<file path="config.mk">
export PLATFORM = asap7
export DESIGN_NAME = pc_fetch_unit
export DESIGN_NICKNAME = d
export VERILOG_FILES = /design/src/rtl/mips_defs.sv /design/src/rtl/pc_fetch_unit_incrementer.sv /design/src/rtl/pc_fetch_unit.sv
export SDC_FILE = /design/constraint.sdc
export NUM_CORES = 1
export LEC_CHECK = 0
export ABC_AREA = 1
export BUFFER_PORTS_ARGS = -buffer_cell BUFx2_ASAP7_75t_R
export CORE_UTILIZATION = 25
export CORNER = BC
export CTS_BUF_LIST = BUFx8_ASAP7_75t_R
export DETAILED_ROUTE_END_ITERATION = 12
export GPL_TIMING_DRIVEN = 0
export MAX_ROUTING_LAYER = M5
export PLACE_DENSITY = 0.53
export SLEW_MARGIN = 30
export SYNTH_ARGS = -nofsm -noshare
export SYNTH_HDL_FRONTEND = slang
export SYNTH_HIERARCHICAL = 1
export SYNTH_MINIMUM_KEEP_SIZE = 0
export SYNTH_SLANG_ARGS = --single-unit
</file>
<file path="constraint.sdc">
# times in ps, capacitances in fF
create_clock -name clk -period 650 [get_ports clk]
set_clock_uncertainty 5 [all_clocks]
set_input_delay 130 -clock clk [delete_from_list [all_inputs] [get_ports clk]]
set_output_delay 130 -clock clk [all_outputs]
set_load 2 [all_outputs]
</file>
<file path="src/rtl/mips_defs.sv">
// Shared definitions for the FPGA_MIPS fetch path: reset/NOP defaults, fetch FSM
// state encodings and the word-alignment helper.
package mips_defs;

    localparam logic [31:0] RESET_VECTOR_DEF = 32'h0000_0000;
    localparam logic [31:0] NOP_INSTR_DEF    = 32'h0000_0000;  // sll $0,$0,0

    typedef enum logic [1:0] {
        ST_BOOT  = 2'd0,
        ST_FETCH = 2'd1,
        ST_HOLD  = 2'd2
    } fetch_state_e;

    function automatic logic [31:0] word_align(input logic [31:0] addr);
        return {addr[31:2], 2'b00};
    endfunction

endpackage

</file>
<file path="src/rtl/pc_fetch_unit_incrementer.sv">
// Next-sequential PC: adds one instruction word, wrapping modulo 2^32.
module pc_fetch_unit_incrementer (
    input  logic [31:0] pc_in,
    output logic [31:0] pc_out
);

    assign pc_out = pc_in + 32'd4;

endmodule

</file>
<file path="src/rtl/pc_fetch_unit.sv">
// Instruction-fetch stage: owns the PC, issues imem requests and registers the
// fetched word into the IF/ID boundary, honouring stalls and branch/jump redirects.
module pc_fetch_unit
    import mips_defs::*;
#(
    parameter logic [31:0] RESET_VECTOR = RESET_VECTOR_DEF,
    parameter logic [31:0] NOP_INSTR    = NOP_INSTR_DEF
) (
    input  logic        clk,
    input  logic        reset,
    input  logic        stall,
    input  logic        branch_taken,
    input  logic [31:0] branch_target,
    input  logic        jump,
    input  logic [31:0] jump_target,
    output logic        imem_req,
    output logic [31:0] imem_addr,
    input  logic        imem_ready,
    input  logic [31:0] imem_rdata,
    output logic        if_valid,
    output logic [31:0] if_pc,
    output logic [31:0] if_pc_plus4,
    output logic [31:0] if_instr
);

    fetch_state_e state_q, state_d;
    logic [31:0]  pc_q, pc_d;
    logic         if_valid_q, if_valid_d;
    logic [31:0]  if_pc_q, if_pc_d;
    logic [31:0]  if_pc_plus4_q, if_pc_plus4_d;
    logic [31:0]  if_instr_q, if_instr_d;

    logic [31:0]  pc_plus4;
    logic         redirect;
    logic [31:0]  redirect_pc;
    logic         accept;

    pc_fetch_unit_incrementer u_incrementer (
        .pc_in  (pc_q),
        .pc_out (pc_plus4)
    );

    assign redirect    = branch_taken | jump;
    assign redirect_pc = word_align(branch_taken ? branch_target : jump_target);
    assign imem_req    = (state_q == ST_FETCH) & ~stall & ~redirect;
    assign imem_addr   = pc_q;
    assign accept      = imem_req & imem_ready;

    // NOTE: every always_comb output gets a default first so no path can infer a latch.
    always_comb begin
        state_d = state_q;
        if (redirect) begin
            state_d = ST_FETCH;
        end else begin
            case (state_q)
                ST_BOOT:  state_d = ST_FETCH;
                ST_FETCH: state_d = stall ? ST_HOLD : ST_FETCH;
                ST_HOLD:  state_d = stall ? ST_HOLD : ST_FETCH;
                default:  state_d = ST_BOOT;
            endcase
        end
    end

    // Redirect beats stall; stall freezes everything and ignores imem_ready.
    always_comb begin
        pc_d          = pc_q;
        if_valid_d    = if_valid_q;
        if_pc_d       = if_pc_q;
        if_pc_plus4_d = if_pc_plus4_q;
        if_instr_d    = if_instr_q;
        if (redirect) begin
            pc_d       = redirect_pc;
            if_valid_d = 1'b0;
            if_instr_d = NOP_INSTR;
        end else if (!stall) begin
            if (accept) begin
                pc_d          = pc_plus4;
                if_valid_d    = 1'b1;
                if_pc_d       = pc_q;
                if_pc_plus4_d = pc_plus4;
                if_instr_d    = imem_rdata;
            end else begin
                if_valid_d = 1'b0;
            end
        end
    end

    // NOTE: sequential state is updated with non-blocking assignments only.
    always_ff @(posedge clk or posedge reset) begin
        if (reset) begin
            state_q       <= ST_BOOT;
            pc_q          <= word_align(RESET_VECTOR);
            if_valid_q    <= 1'b0;
            if_pc_q       <= 32'h0;
            if_pc_plus4_q <= 32'h0;
            if_instr_q    <= NOP_INSTR;
        end else begin
            state_q       <= state_d;
            pc_q          <= pc_d;
            if_valid_q    <= if_valid_d;
            if_pc_q       <= if_pc_d;
            if_pc_plus4_q <= if_pc_plus4_d;
            if_instr_q    <= if_instr_d;
        end
    end

    assign if_valid    = if_valid_q;
    assign if_pc       = if_pc_q;
    assign if_pc_plus4 = if_pc_plus4_q;
    assign if_instr    = if_instr_q;

endmodule
</file>
=== Yosys cells after proc, flatten, opt, wreduce, memory -nomap -nowiden ===
Cells that the tools add are included.

* Bits in registers: 131
* Input port bits: 102
* Word-level logic and storage cells: 34

* Equality and inequality tests: 3
* Muxes and demuxes: 13
* Bitwise gates (word level): 6
* Reduce and logical (&&, ||, !) cells: 5
* $add $sub $neg: 1

{| class="wikitable"
|+ Operators with widths
! operator !! number
|-
| $mux W32 || 7
|-
| $add A32 B3 Y32 const B || 1
|-
| $mux W2 || 2
|-
| $pmux W2 S2 || 1
|-
| $and A1 B1 Y1 || 3
|-
| $mux W1 || 3
|-
| $reduce_and A3 Y1 || 1
|-
| $eq A2 B1 Y1 const B || 1
|-
| $eq A2 B2 Y1 const B || 1
|-
| $logic_not A2 Y1 || 1
|-
| $ne A2 B1 Y1 const B || 1
|-
| $not A1 Y1 || 2
|-
| $reduce_and A2 Y1 || 1
|-
| $reduce_bool A2 Y1 || 1
|-
| $reduce_or A2 Y1 || 1
|-
| $or A1 B1 Y1 || 1
|}

=== Depth between registers and ports, before layout ===
Gate-level depths: netlist of run 1.

* Depth in word-level cells: 7
* Mapped depth: 11
* Mapped depth without buffers: 11

=== Cells and area by module ===
Netlist of run 1, hierarchy kept.

{| class="wikitable"
|+ Modules (own cells, without submodules)
! module !! cells an instance !! area an instance (um^2) !! seq. area each (um^2) !! times used
|-
| pc_fetch_unit || 697 || 99.567 || 49.659 || 1
|-
| pc_fetch_unit_incrementer || 172 || 16.840 || 0.000 || 1
|}

=== Least setup slack after synthesis of run 1 ===
OpenSTA, ideal clock, no wires.

* Kind: input -> output
* From: in jump
* To: out imem_req
* Setup slack: 320.2 ps
* Arrival time: 194.8 ps
* Cell stages on the path: 4
* Path through: BUFx2 -> NOR2x2 -> NAND2x2 -> NOR2x1

* Word-level cells in the longest chain between the ends: 3

{| class="wikitable"
|+ Ends and longest elaborated chain
! element !! line !! source
|-
| start: declaration || pc_fetch_unit.sv:14 || <nowiki>input logic jump,</nowiki>
|-
| $or A1 B1 Y1 || pc_fetch_unit.sv:43 || <nowiki>assign redirect = branch_taken | jump;</nowiki>
|-
| $not A1 Y1 (no source line) || -- ||
|-
| $and A1 B1 Y1 || pc_fetch_unit.sv:45 || <nowiki>assign imem_req = (state_q == ST_FETCH) & ~stall & ~redirect;</nowiki>
|-
| end: declaration || pc_fetch_unit.sv:16 || <nowiki>output logic imem_req,</nowiki>
|}

No other way between the ends.

=== Final worst setup path of run 1 ===
Ends and elaborated chain as after synthesis.

==> impl_metrics.json, run 1 <==
{
  "setup_viol": 0,
  "dp_cells": 1385,
  "tritoncts": "built",
  "power_switching_share_pct": 37.4,
  "worstPathArrival_ps": 227,
  "drive_gt1_share_pct": 26.8,
  "kind_of_path_behind_the_tightest_hold_check": "flip-flop to flip-flop",
  "critical_path.max_stage_delay_ps": 25,
  "clkLatencyLatePin_ps": 50,
  "power.share.sequential_pct": 37.2,
  "power_mw": 0.880,
  "path_class": "input port to output pin",
  "syn-mean-instance-area_um2": 0.134,
  "worst_setup_path_start_kind": "input port",
  "netlist_instances": 869,
  "synth.ff_latch_count": 131,
  "finish.net_count": 1348,
  "rsz0062_at_grt": "no",
  "final_critical_period_ps": 362,
  "synth.yosys.seq_area_share_pct": 42.7,
  "antenna-diode-count": 0,
  "globalRouteOverflowTotal": 0,
  "cp-startpoint": "jump",
  "final-max-slew-violation-count": 0,
  "fill_cells": 2274,
  "totalNegativeSetupSlack_ps": 0,
  "power_leakage_nw": 69.7,
  "grt_start_max_net_pins": 41,
  "p_int_mw": 0.551,
  "wirelength_mm": 3.13,
  "drt_iter0_markers": 125,
  "layout_common_cells": "260 x BUFx2_ASAP7_75t_R, 193 x INVx1_ASAP7_75t_R, 187 x NAND2x1_ASAP7_75t_R",
  "layout_commonest_cell": "BUFx2_ASAP7_75t_R",
  "timing.final.hold_violations": 0,
  "min_period_over_period_pct": 55.6,
  "cts_setup_buffers": 0,
  "grt_resource_usage_total_pct": 9.02,
  "vdd.ir_drop.worst_uv": 1910,
  "tritoncts.num_buffers": 17,
  "reg2reg_from": "imem_addr[11]",
  "avgViaCountPerCell": 5.90,
  "layout.cells.non_filler": 1417,
  "floorplan.initialDensity_pct": 25.3,
  "worst_slew_margin_rel_pct": 78.6,
  "worstPathMaxFanout": 10,
  "number_of_gates_on_the_worst_path_with_buffers_counted": 5,
  "cts.reportedPaths.clkPinSlew_ps": 13,
  "share_comb_of_total_power_pct": 33.5,
  "cts_max_path_buffers": 2,
  "worst-r2r-cell-count": 8,
  "floorplan.die_area_um2": 556,
  "dp.final_hpwl_mm": 2.62,
  "slack_of_the_critical_path_ps": 288,
  "drcViolationCount": 0,
  "routed-via-count": 8365,
  "areaGrowthSynthToFinish_pct": 27.4,
  "seqCellArea_um2": 49.7,
  "cts_resized": 0,
  "result_of_the_run": "complete, no violations",
  "regToRegEndpoint": "imem_addr[22]",
  "drt-pass1-iter-count": 3,
  "numClockSinks": 131,
  "die_width_um": 23.6,
  "cellPowerDensity_nw_per_um2": 5940,
  "share_clk_of_total_power_pct": 29.3,
  "crit_path_top_delay_cell": "NOR2x2_ASAP7_75t_R",
  "cp.buffers_inverters": 2,
  "ioPinCount": 232,
  "max-cap-violations": 0,
  "vias_in_the_first_global_route": 7884,
  "placeableCoreArea_um2": 460,
  "synth_top_area_cells": "DFFASRHQNx1_ASAP7_75t_R 43%, NAND2x1_ASAP7_75t_R 14%, OAI21x1_ASAP7_75t_R 11%",
  "yosysWarningCount": 33,
  "post_drt_wl_per_cell_um": 2.21,
  "endpoint_kind": "output pin",
  "crit_path_frequent_cell": "BUFx2_ASAP7_75t_R",
  "post_synth_instance_area_um2": 116,
  "drtAntennaViolNets": 0,
  "multi_input_area_um2": 55.2,
  "timing.critical_path.max_delay_family": "simple AND/OR/NAND/NOR gates",
  "wire_length_of_the_first_global_routing_pass_mm": 4.65,
  "post_cts_hold_buffer_count": 0,
  "rows": 79,
  "synth_cell_types": 20,
  "rrSetupSlack_ps": 407,
  "cts.htree.levels": 4,
  "fp.dieH_um": 23.6,
  "crit_path_cell_trace": "BUFx2 -> NOR2x2 -> NAND2x2 -> NOR2x1 -> BUFx2",
  "yosysTopAreaCell": "DFFASRHQNx1_ASAP7_75t_R",
  "max_freq_mhz": 2770,
  "buffer_ports.inserted": 225,
  "crit_required_ps": 515,
  "gp_congestion": 0.593,
  "cp-endpoint": "imem_req",
  "yosys_top_cell_area_share_pct": 42.7,
  "p_switching_mw": 0.329,
  "worst_pin_slew_ps": 68.6,
  "cts.root.buffer_cell": "BUFx8_ASAP7_75t_R",
  "dpl_worst_slack_ps": 286
}
-- how the worst min path moves through the flow --
stage / startpoint / cells past startpoint / end / slack, ps
2_1_floorplan: if_instr[0] / 1 / if_instr[0] / 32
3_3_place_gp: imem_addr[29] / 1 / if_pc[29] / 32
3_5_place_dp: imem_addr[31] / 1 / if_pc[31] / 33
4_1_cts: imem_addr[29] / 1 / if_pc[29] / 29
5_1_grt: imem_addr[30] / 1 / if_pc[30] / 31
6_report: imem_addr[29] / 1 / if_pc[29] / 29
-- power groups by stage --
stage,combinational [mW],clock (mW),sequential (mW)
floorplan,0.199,0,0.331
global placement,0.297,0,0.336
detailed placement,0.300,0,0.333
CTS,0.301,0.265,0.328
global route,0.314,0.275,0.330
finish,0.295,0.258,0.328
-- sequential cells by signal, indices dropped and copies added, names as in the netlist --
signal	flops
if_instr	32
if_pc	32
if_pc_plus4	32
imem_addr	32
state_q	2
if_valid	1
-- layout make-up --
cell class                 count  share of cell area (%)
timing repair buffer         228                    11.7
sequential                   131                    33.5
clock inverter                13                   0.561
clock buffer                  19                    2.24
tap                          158                    3.11
buffer                        42                    2.15
inverter                     191                    5.66
multi-input combinational    504                    37.2
tie                          131                    3.87
-- metrics by stage --
step / instance area, um^2 / util [%] / hold WS [ps]
final: 148 / 32.3 / 29.4
after global placement: 143 / 31.1 / 32.3
after CTS: 148 / 32.3 / 29.0
after floorplan: 122 / - / 31.9
after global routing: 148 / 32.3 / 31.4
after detailed placement: 144 / 31.4 / 32.7
-- synthesized netlist by cell type (all sizes together) --
cell type and count:
NAND3 38, AOI21 90, AND3 2, XNOR2 12, XOR2 12, DFFASRHQN 131
NOR2 42, AO21 2, OAI21 105, INV 191, NOR3 2, AND2 7
NAND2 192, BUF 42, TIEHI 1
-- routing by layer --
layer	track usage (%)	up-vias	part of all wire (%)	wire length (um)
M6	-	0	0	0
M5	2.45	0	4.8	151
M2	15.9	4552	41	1290
M3	13.1	426	46	1450
M7	-	-	0	0
M1	-	3237	-	-
M4	2.61	150	7.6	237
-- worst reg2reg max path, stage delays in order, from the launching register on --
cell and delay, ps:
DFFASRHQNx1_ASAP7_75t_R 50, INVx1_ASAP7_75t_R 25, NAND2x1_ASAP7_75t_R 28, NOR2x1_ASAP7_75t_R 23
NAND3x1_ASAP7_75t_R 29, NOR2x1_ASAP7_75t_R 16, XOR2x2_ASAP7_75t_R 30, AOI21x1_ASAP7_75t_R 10
NAND2x1_ASAP7_75t_R 12
-- cells by family (layout without fill, tap and decap cells) --
kind of cell           Yosys count  in the layout  share of synthesized area (%)
AO/OA/AOI/OAI                  197            197                           19.7
XOR/XNOR                        24             24                           3.37
buffers and inverters          233            493                           9.92
flip-flops                     131            131                           42.7
other                            1            131                         0.0376
AND/OR/NAND/NOR                283            283                           24.3
No activity file was read; power rests on OpenSTA's default activity.
==> run 2, diff against run 1 <==
--- a/config.mk
+++ b/config.mk
@@ -13,7 +13,7 @@
 export DETAILED_ROUTE_END_ITERATION = 12
 export GPL_TIMING_DRIVEN = 0
 export MAX_ROUTING_LAYER = M5
-export PLACE_DENSITY = 0.53
+export PLACE_DENSITY = 0.55
 export SLEW_MARGIN = 30
 export SYNTH_ARGS = -nofsm -noshare
 export SYNTH_HDL_FRONTEND = slang
==> constraint.sdc (replaced) <==
# times in ps, capacitances in fF
create_clock -name clk -period 330 [get_ports clk]
set_clock_uncertainty 5 [all_clocks]
set_input_delay 66 -clock clk [delete_from_list [all_inputs] [get_ports clk]]
set_output_delay 66 -clock clk [all_outputs]
set_load 2 [all_outputs]
==> run 2 against run 1 <==
Clock power rose by 110%. Non-clock buffer count is the same. Worst hold slack worse by 7.7 ps. Die area unchanged. Core utilization grew 0.11 points. Cell count is the same. Global-route usage about the same. Sequential power up 96%.
==> impl_metrics.json, run 2 (synthesis gave the netlist of run 1 again) <==
{
  "path_class": "flip-flop to flip-flop",
  "tritoncts": "built",
  "regToRegEndpoint": "imem_addr[28]",
  "drcViolationCount": 0,
  "finish.net_count": 1348,
  "drt_iter0_markers": 83,
  "numClockSinks": 131,
  "clkLatencyLatePin_ps": 51,
  "worst_slew_margin_rel_pct": 74.4,
  "floorplan.die_area_um2": 556,
  "placeableCoreArea_um2": 460,
  "critical_path.max_stage_delay_ps": 46,
  "cp.buffers_inverters": 2,
  "cp-startpoint": "imem_addr[2]",
  "antenna-diode-count": 0,
  "cts.root.buffer_cell": "BUFx8_ASAP7_75t_R",
  "vias_in_the_first_global_route": 7957,
  "worst_pin_slew_ps": 81.8,
  "cts.htree.levels": 4,
  "max-cap-violations": 0,
  "power_mw": 1.77,
  "result_of_the_run": "complete, no violations",
  "crit_path_cell_trace": "INVx1 -> NAND2x2 -> NOR2x2 -> NAND2x1 -> INVx1 -> NAND2x1 -> OAI21x1 -> NAND2x1 -> AND2x2 -> AOI21x1 -> NAND2x1",
  "power_leakage_nw": 70.0,
  "dp.final_hpwl_mm": 2.57,
  "setup_viol": 0,
  "cts_setup_buffers": 0,
  "routed-via-count": 8392,
  "buffer_ports.inserted": 225,
  "cts_max_path_buffers": 2,
  "kind_of_path_behind_the_tightest_hold_check": "input port to asynchronous set/reset pin",
  "crit_path_top_delay_cell": "DFFASRHQNx1_ASAP7_75t_R",
  "tritoncts.num_buffers": 17,
  "grt_resource_usage_total_pct": 9.04,
  "crit_path_frequent_cell": "NAND2x1_ASAP7_75t_R",
  "reg2reg_from": "imem_addr[2]",
  "wl_m4_um": 222,
  "layout_common_cells": "260 x BUFx2_ASAP7_75t_R, 190 x INVx1_ASAP7_75t_R, 187 x NAND2x1_ASAP7_75t_R",
  "max_freq_mhz": 4120,
  "drt-pass1-iter-count": 3,
  "rows": 79,
  "cts.reportedPaths.clkPinSlew_ps": 13,
  "worst-r2r-cell-count": 11,
  "cellPowerDensity_nw_per_um2": 11900,
  "ioPinCount": 232,
  "avgViaCountPerCell": 5.92,
  "routed-wl-m3_mm": 1.51,
  "worst_setup_path_start_kind": "flip-flop",
  "fp.dieH_um": 23.6,
  "routedLengthm2_mm": 1.27,
  "worstPathMaxFanout": 5,
  "drtAntennaViolNets": 0,
  "final-max-slew-violation-count": 0,
  "timing.critical_path.max_delay_family": "simple AND/OR/NAND/NOR gates",
  "layout_commonest_cell": "BUFx2_ASAP7_75t_R",
  "layout.core_utilization_pct": 32.4,
  "number_of_gates_on_the_worst_path_with_buffers_counted": 11,
  "floorplan.initialDensity_pct": 25.3,
  "final_design_area_no_fill_um2": 149,
  "die_width_um": 23.6,
  "rrSetupSlack_ps": 87,
  "endpoint_kind": "flip-flop",
  "areaGrowthSynthToFinish_pct": 27.8,
  "totalNegativeSetupSlack_ps": 0,
  "cts_resized": 0,
  "post_cts_hold_buffer_count": 0,
  "drive_gt1_share_pct": 27.0,
  "post_drt_wl_per_cell_um": 2.22,
  "wire_length_of_the_first_global_routing_pass_mm": 4.70,
  "vdd.ir_drop.worst_uv": 3720,
  "crit_required_ps": 359,
  "gp_congestion": 0.583,
  "cp-endpoint": "imem_addr[28]",
  "placed_area_um2": 144,
  "grt_start_max_net_pins": 42,
  "min_period_over_period_pct": 73.5,
  "final_critical_period_ps": 243,
  "rsz0062_at_grt": "no",
  "timing.final.hold_violations": 0,
  "worstPathArrival_ps": 272,
  "wirelength_mm": 3.14,
  "globalRouteOverflowTotal": 0
}
run 2: worst min path at each step:
stage	start	end	slack, ps	cells past startpoint
6_report	reset	if_instr[22]	22	2
5_1_grt	reset	if_instr[22]	19	2
4_1_cts	imem_rdata[12]	if_instr[12]	21	3
3_5_place_dp	imem_addr[9]	if_pc[9]	33	1
3_3_place_gp	imem_addr[14]	if_pc[14]	32	1
2_1_floorplan	if_instr[0]	if_instr[0]	32	1
run 2: layout make-up:
cell class                      count  area, um^2
Tie cell                          131        5.73
Clock inverter                     12        1.17
Inverter                          191        8.38
Clock buffer                       20        3.50
Multi-Input combinational cell    504        55.2
Buffer                             42        3.19
Fill cell                        2260         311
Sequential cell                   131        49.7
Timing Repair Buffer              228        17.4
Tap cell                          158        4.61
run 2: power by group:
| group | total, mW | internal (mW) | switching, mW | leakage (nW) |
|---|---|---|---|---|
| Clock | 0.547 | 0.292 | 0.254 | 3.73 |
| Sequential | 0.643 | 0.587 | 0.0562 | 14.7 |
| Combinational | 0.579 | 0.224 | 0.354 | 51.6 |
| Total | 1.77 | 1.10 | 0.665 | 70.0 |
run 2: stage by stage:
stage	std cells	hold slack [ps]	worst slack, ps
after global placement	1382	32.3	-84.2
after floorplan	999	31.9	15.1
after global routing	1417	18.7	79.1
after detailed placement	1385	32.7	59.3
final	1417	21.7	87.4
after CTS	1417	21.4	88.2
run 2: routing by layer:
layer | part of all wire, % | GRT usage [%] | vias up
M1 | - | - | 3237
M2 | 40 | 15.6 | 4601
M3 | 48 | 13.9 | 398
M4 | 7.1 | 2.34 | 156
M5 | 4.6 | 2.15 | 0
M6 | 0 | - | 0
M7 | 0 | - | -
==> run 3, diff against run 2 <==
==> constraint.sdc (replaced) <==
# times in ps, capacitances in fF
create_clock -name clk -period 210 [get_ports clk]
set_clock_uncertainty 5 [all_clocks]
set_input_delay 42 -clock clk [delete_from_list [all_inputs] [get_ports clk]]
set_output_delay 42 -clock clk [all_outputs]
set_load 2 [all_outputs]
==> run 3 against run 2 <==
The run now ends with setup timing unresolved. Non-clock buffer count is 88 higher. Worst hold slack worse by 17 ps. Sequential cell count unchanged. Combinational power up 74%. Clock power grew 52%. Worst setup slack worse by 93 ps. Via count is 4.0% higher. Sequential power increased by 57%. Wire length increased by 0.19%. Core utilization grew 2.0 points. Critical endpoint is now imem_addr[18].
==> impl_metrics.json, run 3 (synthesis gave the netlist of run 1 again) <==
{
  "timing.final.hold_violations": 0,
  "layout.cells.non_filler": 1505,
  "vias_in_the_first_global_route": 8280,
  "placeableCoreArea_um2": 460,
  "drt-pass1-iter-count": 2,
  "final-max-slew-violation-count": 0,
  "avgViaCountPerCell": 5.80,
  "floorplan.initialDensity_pct": 25.3,
  "gp_congestion": 0.562,
  "worst_slew_margin_rel_pct": 59.5,
  "cellPowerDensity_nw_per_um2": 18000,
  "cts_max_path_buffers": 2,
  "die_width_um": 23.6,
  "crit_required_ps": 239,
  "dp_cells": 1384,
  "floorplan.die_area_um2": 556,
  "finalHoldWorstSlack_ps": 4.66,
  "endpoint_kind": "flip-flop",
  "crit_path_frequent_cell": "NAND2x2_ASAP7_75t_R",
  "fp.dieH_um": 23.6,
  "cts.reportedPaths.clkPinSlew_ps": 14,
  "cp-startpoint": "imem_addr[3]",
  "max_freq_mhz": 4640,
  "final_critical_period_ps": 215,
  "hold_wc_startpoint": "imem_ready",
  "result_of_the_run": "complete, but fails checks",
  "violated_checks": "setup timing",
  "wl_m4_um": 243,
  "grt_start_max_net_pins": 54,
  "worstPathArrival_ps": 244,
  "tritoncts": "built",
  "crit_path_top_delay_cell": "DFFASRHQNx1_ASAP7_75t_R",
  "drtAntennaViolNets": 0,
  "max-cap-violations": 0,
  "cts.root.buffer_cell": "BUFx8_ASAP7_75t_R",
  "power_leakage_nw": 78.0,
  "buffer_ports.inserted": 225,
  "layout_common_cells": "287 x BUFx2_ASAP7_75t_R, 167 x NAND2x1_ASAP7_75t_R, 160 x INVx1_ASAP7_75t_R",
  "drt_iter0_markers": 56,
  "timing.critical_path.max_delay_family": "simple AND/OR/NAND/NOR gates",
  "cts.htree.levels": 4,
  "placed_area_um2": 144,
  "areaGrowthSynthToFinish_pct": 35.6,
  "wirelength_mm": 3.15,
  "rsz0062_at_grt": "yes",
  "drcViolationCount": 0,
  "slack_of_the_critical_path_ps": -5.39,
  "fill_cells": 2258,
  "worst_setup_path_start_kind": "flip-flop",
  "dp.final_hpwl_mm": 2.54,
  "tritoncts.num_buffers": 17,
  "kind_of_path_behind_the_tightest_hold_check": "input port to flip-flop",
  "finish.net_count": 1436,
  "wire_length_of_the_first_global_routing_pass_mm": 4.72,
  "vdd.ir_drop.worst_uv": 6400,
  "ioPinCount": 232,
  "worst_pin_slew_ps": 130,
  "dpl_worst_slack_ps": -38.2,
  "path_class": "flip-flop to flip-flop",
  "layout_commonest_cell": "BUFx2_ASAP7_75t_R",
  "post_drt_wl_per_cell_um": 2.09,
  "clkLatencyLatePin_ps": 50,
  "critical_path.max_stage_delay_ps": 47,
  "setup_viol": 13,
  "routedLengthm2_mm": 1.27,
  "drive_gt1_share_pct": 35.9,
  "min_period_over_period_pct": 103,
  "final_design_area_no_fill_um2": 158,
  "antenna-diode-count": 0,
  "grt_resource_usage_total_pct": 9.03,
  "worstPathMaxFanout": 5,
  "crit_path_cell_trace": "INVx2 -> NAND2x2 -> NOR2x2 -> NAND2x2 -> NOR2x1 -> XOR2x2 -> AOI21x1 -> NAND2x1",
  "numClockSinks": 131,
  "cp.buffers_inverters": 1,
  "routed-wl-m3_mm": 1.50,
  "rows": 79,
  "globalRouteOverflowTotal": 0,
  "reg2reg_from": "imem_addr[3]",
  "routed-via-count": 8725
}
[run 3: timing repair]
item / CTS / global route
hold buffers: 33 / 0
hold endpoints to repair: 35 / 0
setup buffers: 39 / 17
cloned: 0 / 0
endpoints found under the setup margin: 97 / 108
pin swaps: 17 / 27
resized for setup: 31 / 17
[run 3: per-layer routing]
| metal | vias to the layer above | global-route usage, % | part of all wire, % |
|---|---|---|---|
| M1 | 3414 | - | - |
| M6 | 0 | - | 0 |
| M5 | 0 | 2.16 | 4.3 |
| M3 | 415 | 13.8 | 48 |
| M2 | 4753 | 15.3 | 40 |
| M4 | 143 | 2.72 | 7.7 |
| M7 | - | - | 0 |
[run 3: cell type report]
type,instances,area [um^2],share of cell area [%]
buffer,42,3.27,2.07
clock buffer,17,2.97,1.88
clock inverter,15,1.52,0.961
inverter,191,8.86,5.62
multi-input combinational,504,56.8,36.0
sequential,131,49.7,31.5
tap,158,4.61,2.92
tie,131,5.73,3.63
timing repair buffer,316,24.4,15.5
[run 3: worst register-to-register path: cells and delay by family (launching register included)]
family | cells | stage delay, ps
buffers and inverters | 1 | 12
flip-flops | 1 | 47
AND/OR/NAND/NOR | 5 | 94
XOR/XNOR | 1 | 31
AO/OA/AOI/OAI | 1 | 11
[run 3: per-stage QoR]
step / total power [mW] / setup TNS [ps] / util, %
2_1_floorplan: 1.64 / 0 / -
3_3_place_gp: 1.95 / -4505 / 31.2
3_5_place_dp: 1.96 / -2587 / 31.4
4_1_cts: 2.86 / -61.3 / 33.9
5_1_grt: 2.96 / -215 / 34.3
6_report: 2.85 / -23.9 / 34.3
[run 3: power by group]
group          switching [mW]  total, mW  internal (mW)
logic                   0.596       1.01          0.411
clock network           0.423      0.831          0.408
registers              0.0889       1.01          0.922
[run 3: worst paths after layout]
kind | endpoint | slack [ps] | cells past startpoint
setup / recovery | imem_addr[18] | -5 | 8
hold / removal | if_valid | 5 | 2
setup reg to reg | imem_addr[18] | -5 | 8
hold reg to reg | if_pc[31] | 29 | 1
max in group asynchronous | if_instr[15] | 109 | 4
min in group asynchronous | if_pc[21] | 8 | 3
